===== config.mk =====
export PLATFORM = ihp-sg13g2
export DESIGN_NAME = mem_port_arbiter
export DESIGN_NICKNAME = d
export VERILOG_FILES = /design/src/rtl/mem_port_arbiter.sv
export SDC_FILE = /design/constraint.sdc
export NUM_CORES = 1
export LEC_CHECK = 0
export ABC_AREA = 1
export BUFFER_PORTS_ARGS = -buffer_cell sg13g2_buf_2
export CAP_MARGIN = 0
export CORE_MARGIN = 20
export CORE_UTILIZATION = 25
export DETAILED_ROUTE_END_ITERATION = 8
export MAX_ROUTING_LAYER = Metal4
export PLACE_DENSITY = 0.44
export SKIP_CTS_REPAIR_TIMING = 1
export SLEW_MARGIN = 20
export SYNTH_ARGS = -nofsm -noshare
export SYNTH_HDL_FRONTEND = slang
export SYNTH_SLANG_ARGS = --single-unit
export TNS_END_PERCENT = 5

===== constraint.sdc =====
create_clock -name clk -period 1.1 [get_ports clk]
set_input_delay 0.22 -clock clk [delete_from_list [all_inputs] [get_ports clk]]
set_output_delay 0.22 -clock clk [all_outputs]
set_load 0.01 [all_outputs]

===== src/rtl/mem_port_arbiter.sv =====
`default_nettype none
// ============================================================================
//  Module   : mem_port_arbiter
//  Purpose  : Shares one single-port memory between an instruction-fetch
//             requester and a data (load/store) requester. Ties alternate
//             between the two. Misaligned data requests are rejected without
//             touching memory, and accesses that see no mem_ack within
//             TIMEOUT cycles finish with an error.
//  Ports    : clk, reset (async, active-low)
//             if_req/if_addr            -> fetch request
//             if_valid/if_err/if_rdata  <- fetch completion
//             d_req/d_we/d_addr/d_wdata/d_byte_sel -> data request
//             d_valid/d_err/d_rdata     <- data completion
//             mem_req/mem_we/mem_addr/mem_wdata/mem_byte_sel -> memory
//             mem_ack/mem_rdata         <- memory completion
//             busy                      <- high whenever not idle
//  Revision : 1.0  initial release
// ============================================================================
module mem_port_arbiter #(
    parameter int SIZE    = 32,
    parameter int TIMEOUT = 16
) (
    input  logic            clk,
    input  logic            reset,
    input  logic            if_req,
    input  logic [SIZE-1:0] if_addr,
    output logic            if_valid,
    output logic            if_err,
    output logic [SIZE-1:0] if_rdata,
    input  logic            d_req,
    input  logic            d_we,
    input  logic [SIZE-1:0] d_addr,
    input  logic [SIZE-1:0] d_wdata,
    input  logic [2:0]      d_byte_sel,
    output logic            d_valid,
    output logic            d_err,
    output logic [SIZE-1:0] d_rdata,
    output logic            mem_req,
    output logic            mem_we,
    output logic [SIZE-1:0] mem_addr,
    output logic [SIZE-1:0] mem_wdata,
    output logic [2:0]      mem_byte_sel,
    input  logic            mem_ack,
    input  logic [SIZE-1:0] mem_rdata,
    output logic            busy
);

    localparam logic [1:0] c_IDLE   = 2'd0;
    localparam logic [1:0] c_IF_ACC = 2'd1;
    localparam logic [1:0] c_D_ACC  = 2'd2;
    localparam logic [1:0] c_RESP   = 2'd3;

    localparam logic [7:0] c_WAIT_LAST = 8'(TIMEOUT - 1);
    localparam logic [2:0] c_WORD_SEL  = 3'b010;

    logic [1:0]      r_state;
    logic [1:0]      w_next_state;
    logic            r_last_grant_data;
    logic [7:0]      r_wait_cnt;
    logic            r_mem_req;
    logic            r_mem_we;
    logic [SIZE-1:0] r_mem_addr;
    logic [SIZE-1:0] r_mem_wdata;
    logic [2:0]      r_mem_byte_sel;
    logic            r_if_valid;
    logic            r_if_err;
    logic [SIZE-1:0] r_if_rdata;
    logic            r_d_valid;
    logic            r_d_err;
    logic [SIZE-1:0] r_d_rdata;

    logic w_misaligned;
    logic w_grant_if;
    logic w_grant_d;
    logic w_timeout;

    // Halfword must be 2-byte aligned, word must be 4-byte aligned.
    assign w_misaligned = ((d_byte_sel[1:0] == 2'b01) && d_addr[0]) ||
                          ((d_byte_sel[1:0] == 2'b10) && (d_addr[1:0] != 2'b00));

    // On a tie the side that did not win last time gets the port.
    assign w_grant_if = if_req && (!d_req || r_last_grant_data);
    assign w_grant_d  = d_req && !w_grant_if;
    assign w_timeout  = (r_wait_cnt >= c_WAIT_LAST);

    always_ff @(posedge clk or negedge reset) begin
        if (!reset) begin
            r_state <= c_IDLE;
        end else begin
            r_state <= w_next_state;
        end
    end

    always_comb begin
        w_next_state = r_state;
        case (r_state)
            c_IDLE: begin
                if (w_grant_if) begin
                    w_next_state = c_IF_ACC;
                end else if (w_grant_d) begin
                    w_next_state = w_misaligned ? c_RESP : c_D_ACC;
                end
            end
            c_IF_ACC, c_D_ACC: begin
                if (mem_ack || w_timeout) begin
                    w_next_state = c_RESP;
                end
            end
            c_RESP:  w_next_state = c_IDLE;
            default: w_next_state = c_IDLE;
        endcase
    end

    always_ff @(posedge clk or negedge reset) begin
        if (!reset) begin
            r_last_grant_data <= 1'b1;
            r_wait_cnt        <= '0;
            r_mem_req         <= 1'b0;
            r_mem_we          <= 1'b0;
            r_mem_addr        <= '0;
            r_mem_wdata       <= '0;
            r_mem_byte_sel    <= '0;
            r_if_valid        <= 1'b0;
            r_if_err          <= 1'b0;
            r_if_rdata        <= '0;
            r_d_valid         <= 1'b0;
            r_d_err           <= 1'b0;
            r_d_rdata         <= '0;
        end else begin
            // Completion flags are only ever high for the single RESP cycle.
            r_if_valid <= 1'b0;
            r_if_err   <= 1'b0;
            r_d_valid  <= 1'b0;
            r_d_err    <= 1'b0;
            case (r_state)
                c_IDLE: begin
                    if (w_grant_if) begin
                        r_last_grant_data <= 1'b0;
                        r_wait_cnt        <= '0;
                        r_mem_req         <= 1'b1;
                        r_mem_we          <= 1'b0;
                        r_mem_addr        <= if_addr;
                        r_mem_wdata       <= '0;
                        r_mem_byte_sel    <= c_WORD_SEL;
                    end else if (w_grant_d) begin
                        r_last_grant_data <= 1'b1;
                        r_wait_cnt        <= '0;
                        if (w_misaligned) begin
                            r_d_err <= 1'b1;
                        end else begin
                            r_mem_req      <= 1'b1;
                            r_mem_we       <= d_we;
                            r_mem_addr     <= d_addr;
                            r_mem_wdata    <= d_wdata;
                            r_mem_byte_sel <= d_byte_sel;
                        end
                    end
                end
                c_IF_ACC, c_D_ACC: begin
                    if (mem_ack) begin
                        r_mem_req <= 1'b0;
                        if (r_state == c_IF_ACC) begin
                            r_if_rdata <= mem_rdata;
                            r_if_valid <= 1'b1;
                        end else begin
                            // A store returns nothing worth keeping.
                            if (!r_mem_we) begin
                                r_d_rdata <= mem_rdata;
                            end
                            r_d_valid <= 1'b1;
                        end
                    end else if (w_timeout) begin
                        r_mem_req <= 1'b0;
                        if (r_state == c_IF_ACC) begin
                            r_if_err <= 1'b1;
                        end else begin
                            r_d_err <= 1'b1;
                        end
                    end else if (r_wait_cnt != 8'hFF) begin
                        r_wait_cnt <= r_wait_cnt + 8'd1;
                    end
                end
                default: ;
            endcase
        end
    end

    assign mem_req      = r_mem_req;
    assign mem_we       = r_mem_we;
    assign mem_addr     = r_mem_addr;
    assign mem_wdata    = r_mem_wdata;
    assign mem_byte_sel = r_mem_byte_sel;
    assign if_valid     = r_if_valid;
    assign if_err       = r_if_err;
    assign if_rdata     = r_if_rdata;
    assign d_valid      = r_d_valid;
    assign d_err        = r_d_err;
    assign d_rdata      = r_d_rdata;
    assign busy         = (r_state != c_IDLE);

endmodule
`default_nettype wire


==> flow_summary.toml, run 1 <==
[run_status]
status = "complete, but fails checks"
violations = "max-fanout violations"

[grt]
metal3_usage_pct = 9.35
grt_max_degree = 17
grt_use_total_pct = 8.74
grt-ovfl-total = 0
grt_pass1_vias = 6082
antenna_found_initial = 0
grt-busiest-layer = "Metal2"
grt_use_metal4_pct = 0
grt_pass1_wl_um = 46000
use_metal2_pct = 16.7

[synth]
synth.distinct_cells = 21
syn_nets = 798
synth-simple-area-share_pct = 14.8
ys_ff_latch = 148
synth_compound_area_share_pct = 13.7
syn_inst = 661
syn_area_mm2 = 0.0116
muxShareOfSynthArea_pct = 0
syn-mean-instance-area_um2 = 17.5
synth_comb_area_leader = "simple AND/OR/NAND/NOR gates"
synth-xor-area-share_pct = 0.250
yosysSeqAreaShare_pct = 62.5
synth_warnings = 1
synth_ff_type = "dfrbpq_1"

[worst_setup_path]
critPathLaunchType = "register"
path_cells = "inv_4 > nand2_2 > buf_1 > buf_2"
critPathBufInv = 3
cp_data_required_time_ns = 0.88
cpMaxStageDelayCell = "dfrbpq_2"
r2r_slack_ns = 0.02
critical_path_class = "reg -> out"
slowest_delay_ns = 0.19
cp_data_arrival_time_ns = 0.86
cp-end-kind = "output pin"
crit_family = "buffers and inverters"
cp_max_fo = 4

[clocking]
cts_tree = "built"
cts.sinks = 148
htreeDepth = 5
cts_buffers = 49
insertion_delay_ns = 0.37
cts_root_buf = "buf_8"
clk_path_buf_depth = 3
path_clk_slew_ns = 0.03

[timing]
slew_viol_final = 0
fin_worst_skew_ns = 0.00588
slew_headroom_pct = 90.0
fin_ws_ns = 0.0178
drv_fanout = 1
setup_viol = 0
final.min_clock_period_ns = 1.08
hold_viol = 0
worst_pin_slew_ns = 0.252
fmax_ghz = 0.924
period_share_pct = 98.4
rsz0062_at_grt = "true"

[job]
drv_cap = 0

[layout]
stdcell_area_mm2 = 0.0169
antennaDiodeCount = 0
syn_to_final_growth_pct = 45.3
nets = 1222
drive_gt1_share_pct = 37.4

[placement]
place.detailed.hpwl_um = 25500
gp_congestion = 0.683
place_area_mm2 = 0.0151
dp_slack_ns = -0.226
port_buffers = 274

[floorplan]
dieWidth_um = 255
fp.dieH_um = 255
initial_core_util_pct = 25.5
taps = 0
ios = 275
die_area_mm2 = 0.0652
core_region_area_mm2 = 0.0455
rows = 56

[min_path]
hold_class = "in -> reg"

[power]
p_leak_uw = 1.91
peakVddDrop_mv = 52.6
p_per_area_mw_per_mm2 = 1390

[route]
wl_per_cell_um = 28.8
drtIter0Drc = 263
dr_total_vias = 5746
totalWireLength_um = 31600
dr.pass1.iters = 4
ant_nets = 0
route.detailed.drc = 0
avgViaCountPerCell = 5.25
cells in the mapped netlist (4+ instances only):
cell      count  share of area (%)
buf_2        15                1.2
buf_1         9               0.56
nand3_1      46                3.6
o21ai_1     102                8.0
a21oi_1      70                5.5
buf_8        14                2.8
nand2_1      45                2.8
nand2b_1     31                2.4
nor2_1       80                5.0
inv_1        82                3.8
dfrbpq_1    148                 63
nor2b_1       4               0.31
cells in the final DEF (no fill, tap or decap), types with 16 or more instances in the layout:
master	count
nand2_1	44
nand3_1	46
buf_2	299
inv_1	94
o21ai_1	102
dfrbpq_1	146
buf_4	19
buf_1	58
nand2b_1	31
nor2_1	80
a21oi_1	70
buf_8	64
buf_16	16
where the power goes:
| part | total, uW | switching, uW | internal, uW |
|---|---|---|---|
| clock | 6320 | 1980 | 4340 |
| sequential | 11100 | 758 | 10400 |
| combinational | 5930 | 3070 | 2860 |
| total | 23400 | 5810 | 17600 |
cell families (layout without fill, tap and decap cells):
kind of cell,after synthesis,count (layout)
AND/OR/NAND/NOR,213,213
AO/OA/AOI/OAI,174,174
flip-flops,148,148
buffers and inverters,124,558
XOR/XNOR,2,2
worst paths after layout:
path / to / from / cells past startpoint
setup reg to reg: mem_addr[5] / r_state[1] / 10
min in group asynchronous: mem_addr[0] / reset / 2
hold reg to reg: r_wait_cnt[6] / r_wait_cnt[6] / 1
setup / recovery: busy / r_state[1] / 4
max in group asynchronous: d_rdata[2] / reset / 4
hold / removal: mem_wdata[26] / d_wdata[26] / 3
layer usage:
layer / routed length [um] / part of all wire (%)
Metal3: 12800 / 41
Metal4: 139 / 0.44
Metal2: 18600 / 59
Metal5: 0 / 0
metrics by stage:
stage / TNS (ns) / hold slack, ns / utilization (%) / power, uW / std cells
global route: -0.575 / -0.00715 / 37.0 / 24600 / 1095
detailed placement: -2.68 / 0.269 / 33.1 / 17100 / 1029
CTS: -0.778 / -0.0151 / 36.6 / 23500 / 1090
global placement: -0.169 / 0.266 / 33.1 / 17100 / 1024
finish: 0 / 0.0232 / 37.0 / 23400 / 1095
floorplan: 0 / 0.257 / - / 13800 / 661
final cells by class:
type                    instances  area [um2]
inverters                      85         472
flip-flops and latches        148        7250
clock buffers                  49        1500
repair buffers                412        4220
clock inverters                12        65.3
multi-input cells             389        3330
fillers                      2950       28700
sequential cells by signal, summed over array words and instances, names as in the netlist:
register / cells
r_last_grant_data: 1
if_valid: 1
d_rdata: 32
mem_addr: 32
if_rdata: 32
d_valid: 1
mem_req: 1
r_wait_cnt: 8
mem_we: 1
mem_byte_sel: 3
r_state: 2
if_err: 1
d_err: 1
mem_wdata: 32
tightest hold or removal path: stages:
cell and delay [ns]:
buf_2 0.06, nand3_1 0.04, o21ai_1 0.04
No activity file was read; power rests on OpenSTA's default activity.
==> run 2, diff against run 1 <==
Settings changed: CORE_ASPECT_RATIO set to 0.9, MAX_ROUTING_LAYER Metal4 to not set, SKIP_LAST_GASP set to 1.
==> flow_summary.toml, run 2 (same netlist as run 1, synthesis figures left out) <==
[layout]
drive_gt1_share_pct = 37.6
nets = 1246
layout.cells.most_common_list = "buf_2, dfrbpq_1, o21ai_1"
antennaDiodeCount = 0
stdcell_count = 1119
syn_to_final_growth_pct = 50.0
final_common_cell = "buf_2"
fillerInstances = 2918

[route]
avgViaCountPerCell = 5.28
wl_per_cell_um = 28.6
drtIter0Drc = 159
dr.pass1.iters = 4
ant_nets = 0
dr_total_vias = 5906
totalWireLength_um = 32000
route.detailed.drc = 0

[grt]
grt-ovfl-total = 0
grt-busiest-layer = "Metal2"
grt_pass1_wl_um = 46700
grt_pass1_vias = 6283
grt_use_metal4_pct = 0
grt_max_degree = 17
grt_use_total_pct = 6.33
antenna_found_initial = 0
metal3_usage_pct = 9.73
use_metal2_pct = 16.4

[timing]
rsz0062_at_grt = "true"
final.min_clock_period_ns = 1.08
slew_headroom_pct = 91.1
worst_pin_slew_ns = 0.222
drv_fanout = 1
fin_ws_ns = 0.0161
setup_viol = 0
fmax_ghz = 0.923
hold_viol = 0
fin_tns_setup_ns = 0
fin_worst_skew_ns = 0.0203
period_share_pct = 98.5
slew_viol_final = 0
whs_ns = 0.00478

[clocking]
clk_path_buf_depth = 3
htreeDepth = 5
cts_buffers = 49
cts_tree = "built"
cts.sinks = 148
insertion_delay_ns = 0.38
cts_root_buf = "buf_8"
path_clk_slew_ns = 0.03

[floorplan]
initial_core_util_pct = 25.6
die_area_mm2 = 0.0653
fp.dieH_um = 244
core_region_area_mm2 = 0.0454
ios = 275
rows = 53
dieWidth_um = 267
taps = 0

[worst_setup_path]
critPathLaunchType = "register"
cp_max_fo = 8
cp_data_required_time_ns = 1.34
cp-end-kind = "register"
critical_path_class = "reg -> reg"
cp_data_arrival_time_ns = 1.32

[placement]
post-place-cells = 1020
place.detailed.hpwl_um = 25700
gp_congestion = 0.551
port_buffers = 274
dp_slack_ns = -0.223

[power]
p_per_area_mw_per_mm2 = 1350
p_leak_uw = 1.87
peakVddDrop_mv = 13.8
finalPower_uw = 23500

[min_path]
hold_class = "in -> reg"

[run_status]
status = "complete, but fails checks"
violations = "max-fanout violations"

[job]
drv_cap = 0
-- run 2: changes by cell type in the layout (fill, tap and decap cells not counted), sizes merged --
| cell | change |
|---|---|
| dlygate4sd3 | +26 |
| buf | -2 |
-- run 2: area by class of cell --
| type | instances | area, um2 | area share, % |
|---|---|---|---|
| flip-flops and latches | 148 | 7250 | 41.7 |
| clock buffers | 49 | 1500 | 8.64 |
| clock inverters | 12 | 65.3 | 0.375 |
| repair buffers | 436 | 4750 | 27.3 |
| multi-input cells | 389 | 3350 | 19.3 |
| inverters | 85 | 475 | 2.73 |
-- run 2: metal layers --
layer	share of wire, %	wire [um]
Metal2	58	18600
Metal3	41	13100
Metal4	0.87	277
Metal5	0	0
-- run 2: report_power, final --
| part | switching, uW | total [uW] | internal (uW) |
|---|---|---|---|
| Sequential | 769 | 11100 | 10400 |
| Combinational | 3100 | 6080 | 2980 |
| Clock | 1940 | 6290 | 4340 |
-- run 2: path summary, 6_finish.rpt --
path                       slack [ns]             to  cells after the start          start
min                             0.005         if_err                      2        mem_ack
min in group asynchronous        0.23  mem_wdata[11]                      2          reset
min reg2reg                      0.27  r_wait_cnt[5]                      1  r_wait_cnt[5]
max in group asynchronous        0.56  mem_wdata[19]                      3          reset
max                              0.02  mem_wdata[23]                     11     r_state[1]
max reg2reg                      0.02  mem_wdata[23]                     11     r_state[1]
-- run 2: worst max-delay path, cell delays in order, from the launching register on --
cell and delay (ns):
dfrbpq_2 0.19, inv_4 0.03, nand2_2 0.07, nor2_2 0.08
inv_2 0.04, a21oi_2 0.08, buf_8 0.11, buf_8 0.07
buf_8 0.07, buf_8 0.07, nand3_1 0.07, o21ai_1 0.05
-- run 2: stage by stage --
step	utilization, %	instance area, um2
floorplan	-	11600
global placement	33.4	15200
detailed placement	33.4	15200
CTS	36.9	16700
global route	38.3	17400
finish	38.3	17400
